## config.mk

```make
export PLATFORM = asap7
export DESIGN_NAME = video_mode_ctrl
export DESIGN_NICKNAME = d
export VERILOG_FILES = /design/src/rtl/video_mode_ctrl.sv
export SDC_FILE = /design/constraint.sdc
export NUM_CORES = 1
export LEC_CHECK = 0
export BUFFER_PORTS_ARGS = -buffer_cell BUFx4_ASAP7_75t_R
export CELL_PAD_IN_SITES_DETAIL_PLACEMENT = 1
export CELL_PAD_IN_SITES_GLOBAL_PLACEMENT = 1
export CORE_MARGIN = 0.75
export CORE_UTILIZATION = 30
export CORNER = TC
export DETAILED_ROUTE_END_ITERATION = 10
export GPL_TIMING_DRIVEN = 1
export PLACE_DENSITY_LB_ADDON = 0.05
export SLEW_MARGIN = 20
export SYNTH_ARGS = -nofsm -noshare
export SYNTH_HDL_FRONTEND = slang
export SYNTH_SLANG_ARGS = --single-unit
```

## constraint.sdc

```tcl
# times in ps, capacitances in fF
create_clock -name PCLK_i -period 516 [get_ports PCLK_i]
set_input_delay 103.2 -clock PCLK_i [delete_from_list [all_inputs] [get_ports PCLK_i]]
set_output_delay 103.2 -clock PCLK_i [all_outputs]
set_load 3 [all_outputs]
```

## src/rtl/video_mode_ctrl.sv

```systemverilog
// Video mode controller: qualifies measured frame timing, hands a stable mode to
// the downstream scaler over a req/ack handshake, and blanks video until locked.
module video_mode_ctrl #(
  parameter int unsigned STABLE_FRAMES = 3,
  parameter int unsigned NOSIG_CYCLES  = 600000,
  parameter logic [9:0]  H_MIN         = 10'd256,
  parameter logic [9:0]  V_MIN         = 10'd200
) (
  input  logic       PCLK_i,
  input  logic       RESET_N_i,
  input  logic       frame_change_i,
  input  logic [9:0] h_total_i,
  input  logic [9:0] v_total_i,
  input  logic [9:0] h_active_i,
  input  logic [9:0] v_active_i,
  input  logic       cfg_ack_i,
  output logic       cfg_req_o,
  output logic [9:0] cfg_h_total_o,
  output logic [9:0] cfg_v_total_o,
  output logic [9:0] cfg_h_active_o,
  output logic [9:0] cfg_v_active_o,
  output logic       cfg_wide_o,
  output logic       mode_locked_o,
  output logic       blank_o,
  output logic [1:0] state_o,
  output logic [7:0] relock_cnt_o
);

  typedef enum logic [1:0] {
    NOSIG   = 2'd0,
    ACQUIRE = 2'd1,
    CONFIG  = 2'd2,
    LOCKED  = 2'd3
  } state_t;

  localparam logic [19:0] WDOG_MAX     = 20'(NOSIG_CYCLES);
  localparam logic [3:0]  STABLE_LAST  = 4'(STABLE_FRAMES - 1);
  localparam logic [9:0]  WIDE_H_TOTAL = 10'd682;

  state_t          state_reg, state_next;
  logic [3:0][9:0] sample;
  logic [3:0][9:0] cand_reg, cand_next;
  logic [3:0][9:0] cfg_reg, cfg_next;
  logic [3:0][9:0] last_reg;
  logic [3:0]      stable_reg, stable_next;
  logic [19:0]     wdog_reg, wdog_next;
  logic [7:0]      relock_reg, relock_next;
  logic            wide_reg, wide_next;
  logic            req_reg, req_next;
  logic            abort_reg, abort_next;
  logic            timeout_reg, timeout_next;
  logic            locked_reg, blank_reg;
  logic            abort_now, timeout_now, relock_exit;
  logic [3:0]      cand_eq, cfg_eq;
  logic            cand_match, cfg_match, sample_valid, wdog_expired;

  // Field 0 is h_total so the wide decode can index it directly.
  assign sample = {v_active_i, h_active_i, v_total_i, h_total_i};

  for (genvar gi = 0; gi < 4; gi++) begin : g_field_cmp
    assign cand_eq[gi] = (sample[gi] == cand_reg[gi]);
    assign cfg_eq[gi]  = (sample[gi] == cfg_reg[gi]);
  end

  assign cand_match   = &cand_eq;
  assign cfg_match    = &cfg_eq;
  assign sample_valid = (h_total_i >= H_MIN) && (v_total_i >= V_MIN);
  // A frame pulse on the expiry cycle takes precedence over the timeout.
  assign wdog_expired = (wdog_reg == WDOG_MAX) && !frame_change_i;
  assign wdog_next    = frame_change_i ? 20'd0 :
                        (wdog_reg == WDOG_MAX) ? wdog_reg : wdog_reg + 20'd1;

  always_comb begin
    state_next   = state_reg;
    cand_next    = cand_reg;
    stable_next  = stable_reg;
    cfg_next     = cfg_reg;
    wide_next    = wide_reg;
    req_next     = req_reg;
    abort_next   = abort_reg;
    timeout_next = timeout_reg;
    abort_now    = 1'b0;
    timeout_now  = 1'b0;
    relock_exit  = 1'b0;
    case (state_reg)
      NOSIG: begin
        if (frame_change_i && sample_valid) begin
          cand_next   = sample;
          stable_next = 4'd0;
          state_next  = ACQUIRE;
        end
      end
      ACQUIRE: begin
        if (frame_change_i) begin
          if (!sample_valid) begin
            state_next = NOSIG;
          end else if (cand_match) begin
            if (stable_reg == STABLE_LAST) begin
              cfg_next     = cand_reg;
              wide_next    = (cand_reg[0] == WIDE_H_TOTAL);
              req_next     = 1'b1;
              abort_next   = 1'b0;
              timeout_next = 1'b0;
              state_next   = CONFIG;
            end else begin
              stable_next = stable_reg + 4'd1;
            end
          end else begin
            cand_next   = sample;
            stable_next = 4'd0;
          end
        end else if (wdog_expired) begin
          state_next = NOSIG;
        end
      end
      CONFIG: begin
        abort_now    = abort_reg || (frame_change_i && (!sample_valid || !cfg_match));
        timeout_now  = timeout_reg || wdog_expired;
        abort_next   = abort_now;
        timeout_next = timeout_now;
        if (cfg_ack_i) begin
          req_next     = 1'b0;
          abort_next   = 1'b0;
          timeout_next = 1'b0;
          if (timeout_now) begin
            state_next = NOSIG;
          end else if (abort_now) begin
            cand_next   = frame_change_i ? sample : last_reg;
            stable_next = 4'd0;
            state_next  = ACQUIRE;
          end else begin
            state_next = LOCKED;
          end
        end
      end
      LOCKED: begin
        if (frame_change_i) begin
          if (!sample_valid) begin
            state_next  = NOSIG;
            relock_exit = 1'b1;
          end else if (!cfg_match) begin
            cand_next   = sample;
            stable_next = 4'd0;
            state_next  = ACQUIRE;
            relock_exit = 1'b1;
          end
        end else if (wdog_expired) begin
          state_next  = NOSIG;
          relock_exit = 1'b1;
        end
      end
      default: state_next = NOSIG;
    endcase
  end

  assign relock_next = (relock_exit && relock_reg != 8'hFF) ? relock_reg + 8'd1 : relock_reg;

  always_ff @(posedge PCLK_i or negedge RESET_N_i) begin
    if (!RESET_N_i) begin
      state_reg   <= NOSIG;
      cand_reg    <= '0;
      cfg_reg     <= '0;
      last_reg    <= '0;
      stable_reg  <= 4'd0;
      wdog_reg    <= 20'd0;
      relock_reg  <= 8'd0;
      wide_reg    <= 1'b0;
      req_reg     <= 1'b0;
      abort_reg   <= 1'b0;
      timeout_reg <= 1'b0;
      locked_reg  <= 1'b0;
      blank_reg   <= 1'b1;
    end else begin
      state_reg   <= state_next;
      cand_reg    <= cand_next;
      cfg_reg     <= cfg_next;
      if (frame_change_i) last_reg <= sample;
      stable_reg  <= stable_next;
      wdog_reg    <= wdog_next;
      relock_reg  <= relock_next;
      wide_reg    <= wide_next;
      req_reg     <= req_next;
      abort_reg   <= abort_next;
      timeout_reg <= timeout_next;
      locked_reg  <= (state_next == LOCKED);
      blank_reg   <= (state_next != LOCKED);
    end
  end

  assign state_o        = state_reg;
  assign cfg_req_o      = req_reg;
  assign cfg_h_total_o  = cfg_reg[0];
  assign cfg_v_total_o  = cfg_reg[1];
  assign cfg_h_active_o = cfg_reg[2];
  assign cfg_v_active_o = cfg_reg[3];
  assign cfg_wide_o     = wide_reg;
  assign mode_locked_o  = locked_reg;
  assign blank_o        = blank_reg;
  assign relock_cnt_o   = relock_reg;

endmodule
```

==> results of run 1 <==
==> worst max-delay path: cells and delay by family (launching register included) <==
kind                      cells  cell delay, ps
xor gates and xnor gates      1              34
and+or+nand+nor               6             292
DFF                           1              83
==> worst max-delay path by stage <==
stage | endpoint | from | cells past startpoint | slack (ps)
6_report | wdog_reg[19] | wdog_reg[0] | 7 | 84
2_1_floorplan | cfg_v_total_o[7] | h_active_i[3] | 9 | 104
3_5_place_dp | cfg_h_active_o[2] | v_total_i[8] | 9 | 32
5_1_grt | wdog_reg[19] | wdog_reg[0] | 7 | 74
3_3_place_gp | cfg_h_active_o[2] | h_total_i[7] | 9 | 31
4_1_cts | wdog_reg[19] | wdog_reg[0] | 7 | 83
==> cells by family (layout without fill, tap and decap cells) <==
family	count (synthesis)	count (layout)	synth area share
XOR/XNOR	87	87	0.107
AND/OR/NAND/NOR	267	267	0.187
buffers and inverters	149	252	0.0628
other	1	160	0.000336
flip-flops	160	160	0.466
AO/OA/AOI/OAI	228	228	0.176
==> cell usage after synthesis <==
cell type,number,area share
DFFASRHQNx1,160,0.47
OA21x2,111,0.087
INVx1,106,0.036
NAND2x1,95,0.064
AO21x1,91,0.061
XNOR2x2,80,0.099
AND2x2,50,0.034
BUFx2,36,0.020
AND3x1,26,0.017
OR4x1,25,0.020
OR3x1,24,0.016
NOR2x1,16,0.011
OR5x1,13,0.012
OR2x2,12,0.0081
OAI21x1,8,0.0072
BUFx6f,5,0.0056
XOR2x2,5,0.0062
AOI211x1,4,0.0054
AOI21x1,4,0.0036
AND4x1,3,0.0024
OAI22x1,3,0.0034
BUFx3,2,0.0013
OA211x2,2,0.0018
XNOR2x1,2,0.0027
AND2x4,1,0.0011
AND5x1,1,0.00090
AO211x2,1,0.0018
AO221x1,1,0.0011
AO22x1,1,0.0010
AO31x2,1,0.0018
AOI22x1,1,0.0011
NOR3x1,1,0.0012
TIEHIx1,1,0.00034
==> report_power, final <==
part           total (mW)  switching, mW  internal, mW
clock network       0.365          0.147         0.218
logic               0.181         0.0865        0.0948
registers           0.353         0.0219         0.331
total               0.899          0.255         0.644
==> layer usage <==
layer | vias up | track usage | part of all wire
M7 | - | 0 | 0
M2 | 5298 | 0.209 | 0.45
M4 | 76 | 0.0267 | 0.049
M1 | 3263 | - | -
M6 | 0 | 0 | 0
M5 | 0 | 0.0231 | 0.021
M3 | 313 | 0.162 | 0.47
==> through the flow <==
stage	utilization	worst slack [ps]
3_5_place_dp	0.351	32.3
5_1_grt	0.365	74.5
4_1_cts	0.364	83.1
6_report	0.365	84.0
3_3_place_gp	0.351	31.4
2_1_floorplan	-	104
==> area by class of cell <==
class,count,share of cell area
Tie cell,160,0.0450
Inverter,106,0.0299
Clock inverter,4,0.00215
Multi-Input combinational cell,582,0.393
Sequential cell,160,0.390
Clock buffer,28,0.0348
Tap cell,152,0.0285
Timing Repair Buffer,114,0.0765
==> out/qor.yml, run 1 <==
hold_buffers: 0
dp.cells: 1273
rsz0062_at_grt: "no"
wl_per_cell_um: 2.65
grt_pass1_vias: 8199
cp-end-kind: "register"
layout.cells.non_filler: 1306
initial_core_util: 0.305
num_io_pins: 98
post-route-cell-area_um2: 156
max_freq_ghz: 2.31
root_buffer: "BUFx4"
maxSlewHeadroom: 0.499
cp_common_cell: "OR5x1"
drive_gt1_frac: 0.355
maxCapViolations: 0
hold_class: "primary input to asynchronous set/reset pin"
yosys_warnings: 1
rows: 76
vias: 8950
clk_pin_slew_ps: 16
critPathLaunchType: "register"
cts_resized: 0
portBuffers: 97
placed_area_um2: 150
drt_iter0_drc: 164
via_per_inst: 6.85
status: "complete, no violations"
grt_start_max_net_pins: 67
wl_mm: 3.46
ys_seq_elements: 160
total_power_uw: 899
ir_drop_uv: 1950
hold_ws_ps: 21.3
crit_type: "register to register"
crit_fanout: 6
clockBufferDepth: 2
final-hold-violation-count: 0
critPathRequiredTime_ps: 588
die_w_um: 22.3
wl_m4_um: 170
slowest_delay_ps: 83
die_y_um: 22.3
n_antenna_cell: 0
ant_nets: 0
synthesis.area_um2: 130
grt_pass1_wl_mm: 5.07
coreArea_um2: 427
crit_slowest_cell: "DFFASRHQNx1"
gp_congestion: 0.546
cp.arrival_ps: 504
finalSetupViolCount: 0
reg2reg_setup_slack_ps: 84
rr_worst_depth: 7
cellPowerDensity_nw_per_um2: 5780
grt.total_usage: 0.0857
crit_chain: "OR5x1 -> OR5x1 -> OR3x1 -> OR5x1 -> OR2x2 -> XOR2x2 -> AND2x4"
tns_ps: 0
syn_to_final_growth_pct: 19.6
finalCriticalPeriod_ps: 432
clkLatencyLatePin_ps: 92
numCtsBuffers: 17
m3_length_mm: 1.64
cts.sinks: 160
cts_tree: "done"
grt-ovfl-total: 0
finalMaxSlewViolations: 0
cts_setup_buffers: 0
htree_levels: 4
layout.nets: 1185
synth_cell_types: 33
drt-m2-wl_mm: 1.57
ff_latch_area_um2: 60.7
p_leak_nw: 120
drt-pass1-iter-count: 4
yosysSeqAreaShare: 0.466
layout_worst_path_cycle_share: 0.837
dieArea_um2: 498
multi_input_area_um2: 61.2
clock_skew_ps: 6.20
r2r-start: "wdog_reg[0]"
rr_endpoint: "wdog_reg[19]"
drc: 0
nFillCells: 2489
syn_area_per_cell_um2: 0.146
worstMarginPinSlew_ps: 160
synthCells: 892
final_cell_mix: "160 x DFFASRHQNx1, 160 x TIEHIx1, 111 x OA21x2, 105 x INVx1, 98 x BUFx4"
hpwl_mm: 2.41
(Power assumes the default switching activity.)
==> inputs of run 2 (changes only) <==
==> constraint.sdc (replaced) <==
# times in ps, capacitances in fF
create_clock -name PCLK_i -period 410 [get_ports PCLK_i]
set_input_delay 82 -clock PCLK_i [delete_from_list [all_inputs] [get_ports PCLK_i]]
set_output_delay 82 -clock PCLK_i [all_outputs]
set_load 3 [all_outputs]
==> run 2 against run 1 <==
Sequential share of layout area shrank 1.2 points. Largest cell class unchanged. Fmax grew 7.7%. Critical path type unchanged. Die area did not move. First-iteration DRC count up 12%. Register-to-register slack got worse by 75 ps. Largest power group unchanged.
==> out/qor.yml, run 2 (synthesis results as in run 1) <==
hpwl_mm: 2.58  # was 2.41 mm
grt-ovfl-total: 0  # unchanged
cts.sinks: 160  # unchanged
slowest_delay_ps: 63  # was 83 ps
crit_buf_inv: 1  # was 0
clock_skew_ps: 6.56  # was 6.20 ps
worstMarginPinSlew_ps: 175  # was 160 ps
tns_ps: 0  # unchanged
swShare: 0.282  # was 0.284
drc: 0  # unchanged
fin_util: 0.377  # was 0.365
vias: 9280  # was 8,950
crit_slowest_cell: "DFFASRHQNx1"  # unchanged
dieArea_um2: 498  # unchanged
p_leak_nw: 129  # was 120 nW
layout.nets: 1244  # was 1,185
cellPowerDensity_nw_per_um2: 7040  # was 5780 nW/um^2
portBuffers: 97  # unchanged
hold_ws_ps: 14.7  # was 21.3 ps
cp-end-kind: "register"  # unchanged
total_power_mw: 1.13  # was 899 uW
ir_drop_uv: 3080  # was 1950 uV
finalSetupViolCount: 0  # unchanged
initial_core_util: 0.305  # unchanged
final-hold-violation-count: 0  # unchanged
numCtsBuffers: 17  # unchanged
switchingPower_uw: 319  # was 255 uW
drt_iter0_drc: 183  # was 164
hold_class: "primary input to asynchronous set/reset pin"  # unchanged
grt.total_usage: 0.0886  # was 0.0857
max_freq_ghz: 2.49  # was 2.31 GHz
finalMaxSlewViolations: 0  # unchanged
wl_per_cell_um: 2.61  # was 2.65 um
num_io_pins: 98  # unchanged
drive_gt1_frac: 0.386  # was 0.355
via_per_inst: 6.81  # was 6.85
die_y_um: 22.3  # unchanged
clk_pin_slew_ps: 16  # about the same
maxCapViolations: 0  # unchanged
gp_congestion: 0.537  # was 0.546
wl_mm: 3.55  # was 3.46 mm
crit_chain: "XNOR2x2 -> OR4x1 -> OR5x1 -> OR4x1 -> OR3x2 -> BUFx6f -> NAND2x1 -> OA21x2"  # was OR5x1 -> OR5x1 -> OR3x1 -> OR5x1 -> OR2x2 -> XOR2x2 -> AND2x4
layout_worst_path_cycle_share: 0.979  # was 0.837
critical-path-top-delay-family: "simple AND/OR/NAND/NOR gates"  # unchanged
root_buffer: "BUFx4"  # unchanged
finalCriticalPeriod_ps: 401  # was 432 ps
wl_m4_um: 190  # was 170 um
crit_fanout: 22  # was 6
grt_pass1_vias: 8607  # was 8,199
maxSlewHeadroom: 0.454  # was 0.499
pwr-share-comb: 0.211  # was 0.202
rows: 76  # unchanged
power_frac_clock: 0.396  # was 0.406
m3_length_mm: 1.69  # was 1.64 mm
clkLatencyLatePin_ps: 92  # about the same
path_depth: 8  # was 7
drt-pass1-iter-count: 4  # unchanged
grt_start_max_net_pins: 70  # was 67
cp.arrival_ps: 472  # was 504 ps
cp_common_cell: "OR4x1"  # was OR5x1
p_int_uw: 813  # was 644 uW
clockBufferDepth: 2  # unchanged
reg2reg_setup_slack_ps: 9  # was 84 ps
rr_worst_depth: 8  # was 7
crit_type: "register to register"  # unchanged
ant_nets: 0  # unchanged
grt_pass1_wl_mm: 5.28  # was 5.07 mm
drt-m2-wl_mm: 1.59  # was 1.57 mm
status: "complete, no violations"  # unchanged
critPathLaunchType: "register"  # unchanged
syn_to_final_growth_pct: 23.6  # was 19.6%
critPathRequiredTime_ps: 481  # was 588 ps
htree_levels: 4  # unchanged
coreArea_um2: 427  # unchanged
cts_tree: "done"  # unchanged
n_antenna_cell: 0  # unchanged
seqPwrFrac: 0.392  # about the same
die_w_um: 22.3  # unchanged
final_cell_mix: "160 x DFFASRHQNx1, 160 x TIEHIx1, 111 x OA21x2, 105 x INVx1, 98 x BUFx4"  # unchanged
==> run 2: cell types whose count changed in the layout (fill, tap and decap cells not counted), sizes merged <==
cell,before,now
INV,110,107
BUF,142,202
==> run 2: final timing paths <==
| check | start | endpoint |
|---|---|---|
| hold / removal | RESET_N_i | cfg_h_total_o[1] |
| max in group asynchronous | RESET_N_i | last_reg[37] |
| setup / recovery | cand_reg[23] | cfg_h_active_o[4] |
| min in group PCLK_i | v_active_i[8] | last_reg[38] |
| hold reg to reg | stable_reg[3] | stable_reg[3] |
| setup reg to reg | cand_reg[23] | cfg_h_active_o[4] |
==> run 2: through the flow <==
stage / std cells / area, um^2 / setup slack (ps)
floorplan: 1051 / 137 / 10.9
global placement: 1331 / 155 / -28.8
detailed placement: 1331 / 155 / -31.3
CTS: 1362 / 161 / 2.88
global route: 1363 / 161 / -0.392
finish: 1363 / 161 / 8.79
==> run 2: area by class of cell <==
type,count,area [um^2]
Sequential cell,160,60.7
Tap cell,152,4.43
Clock buffer,29,5.44
Fill cell,2563,266
Clock inverter,1,0.0729
Timing Repair Buffer,173,17.3
Tie cell,160,7.00
Multi-Input combinational cell,582,61.3
Inverter,106,4.65
==> run 2: repair_timing <==
action	in CTS	in global routing
resized for setup	0	2
hold buffers	1	0
endpoints found under the setup margin	0	38
setup buffers	0	1
endpoints found under the hold margin	16	0
==> run 2: power groups by stage <==
stage / Clock [mW] / Combinational, mW / Sequential (mW)
after CTS: 0.457 / 0.242 / 0.445
after floorplan: 0 / 0.174 / 0.448
final: 0.449 / 0.239 / 0.444
after global placement: 0 / 0.241 / 0.453
after detailed placement: 0 / 0.240 / 0.454
after global routing: 0.475 / 0.253 / 0.447
==> run 2: routing by layer <==
layer,up-vias,GRT usage,part of all wire
M7,-,0,0
M6,0,0,0
M5,0,0.0273,0.023
M4,72,0.0230,0.053
M3,321,0.169,0.48
M2,5507,0.216,0.45
M1,3380,-,-
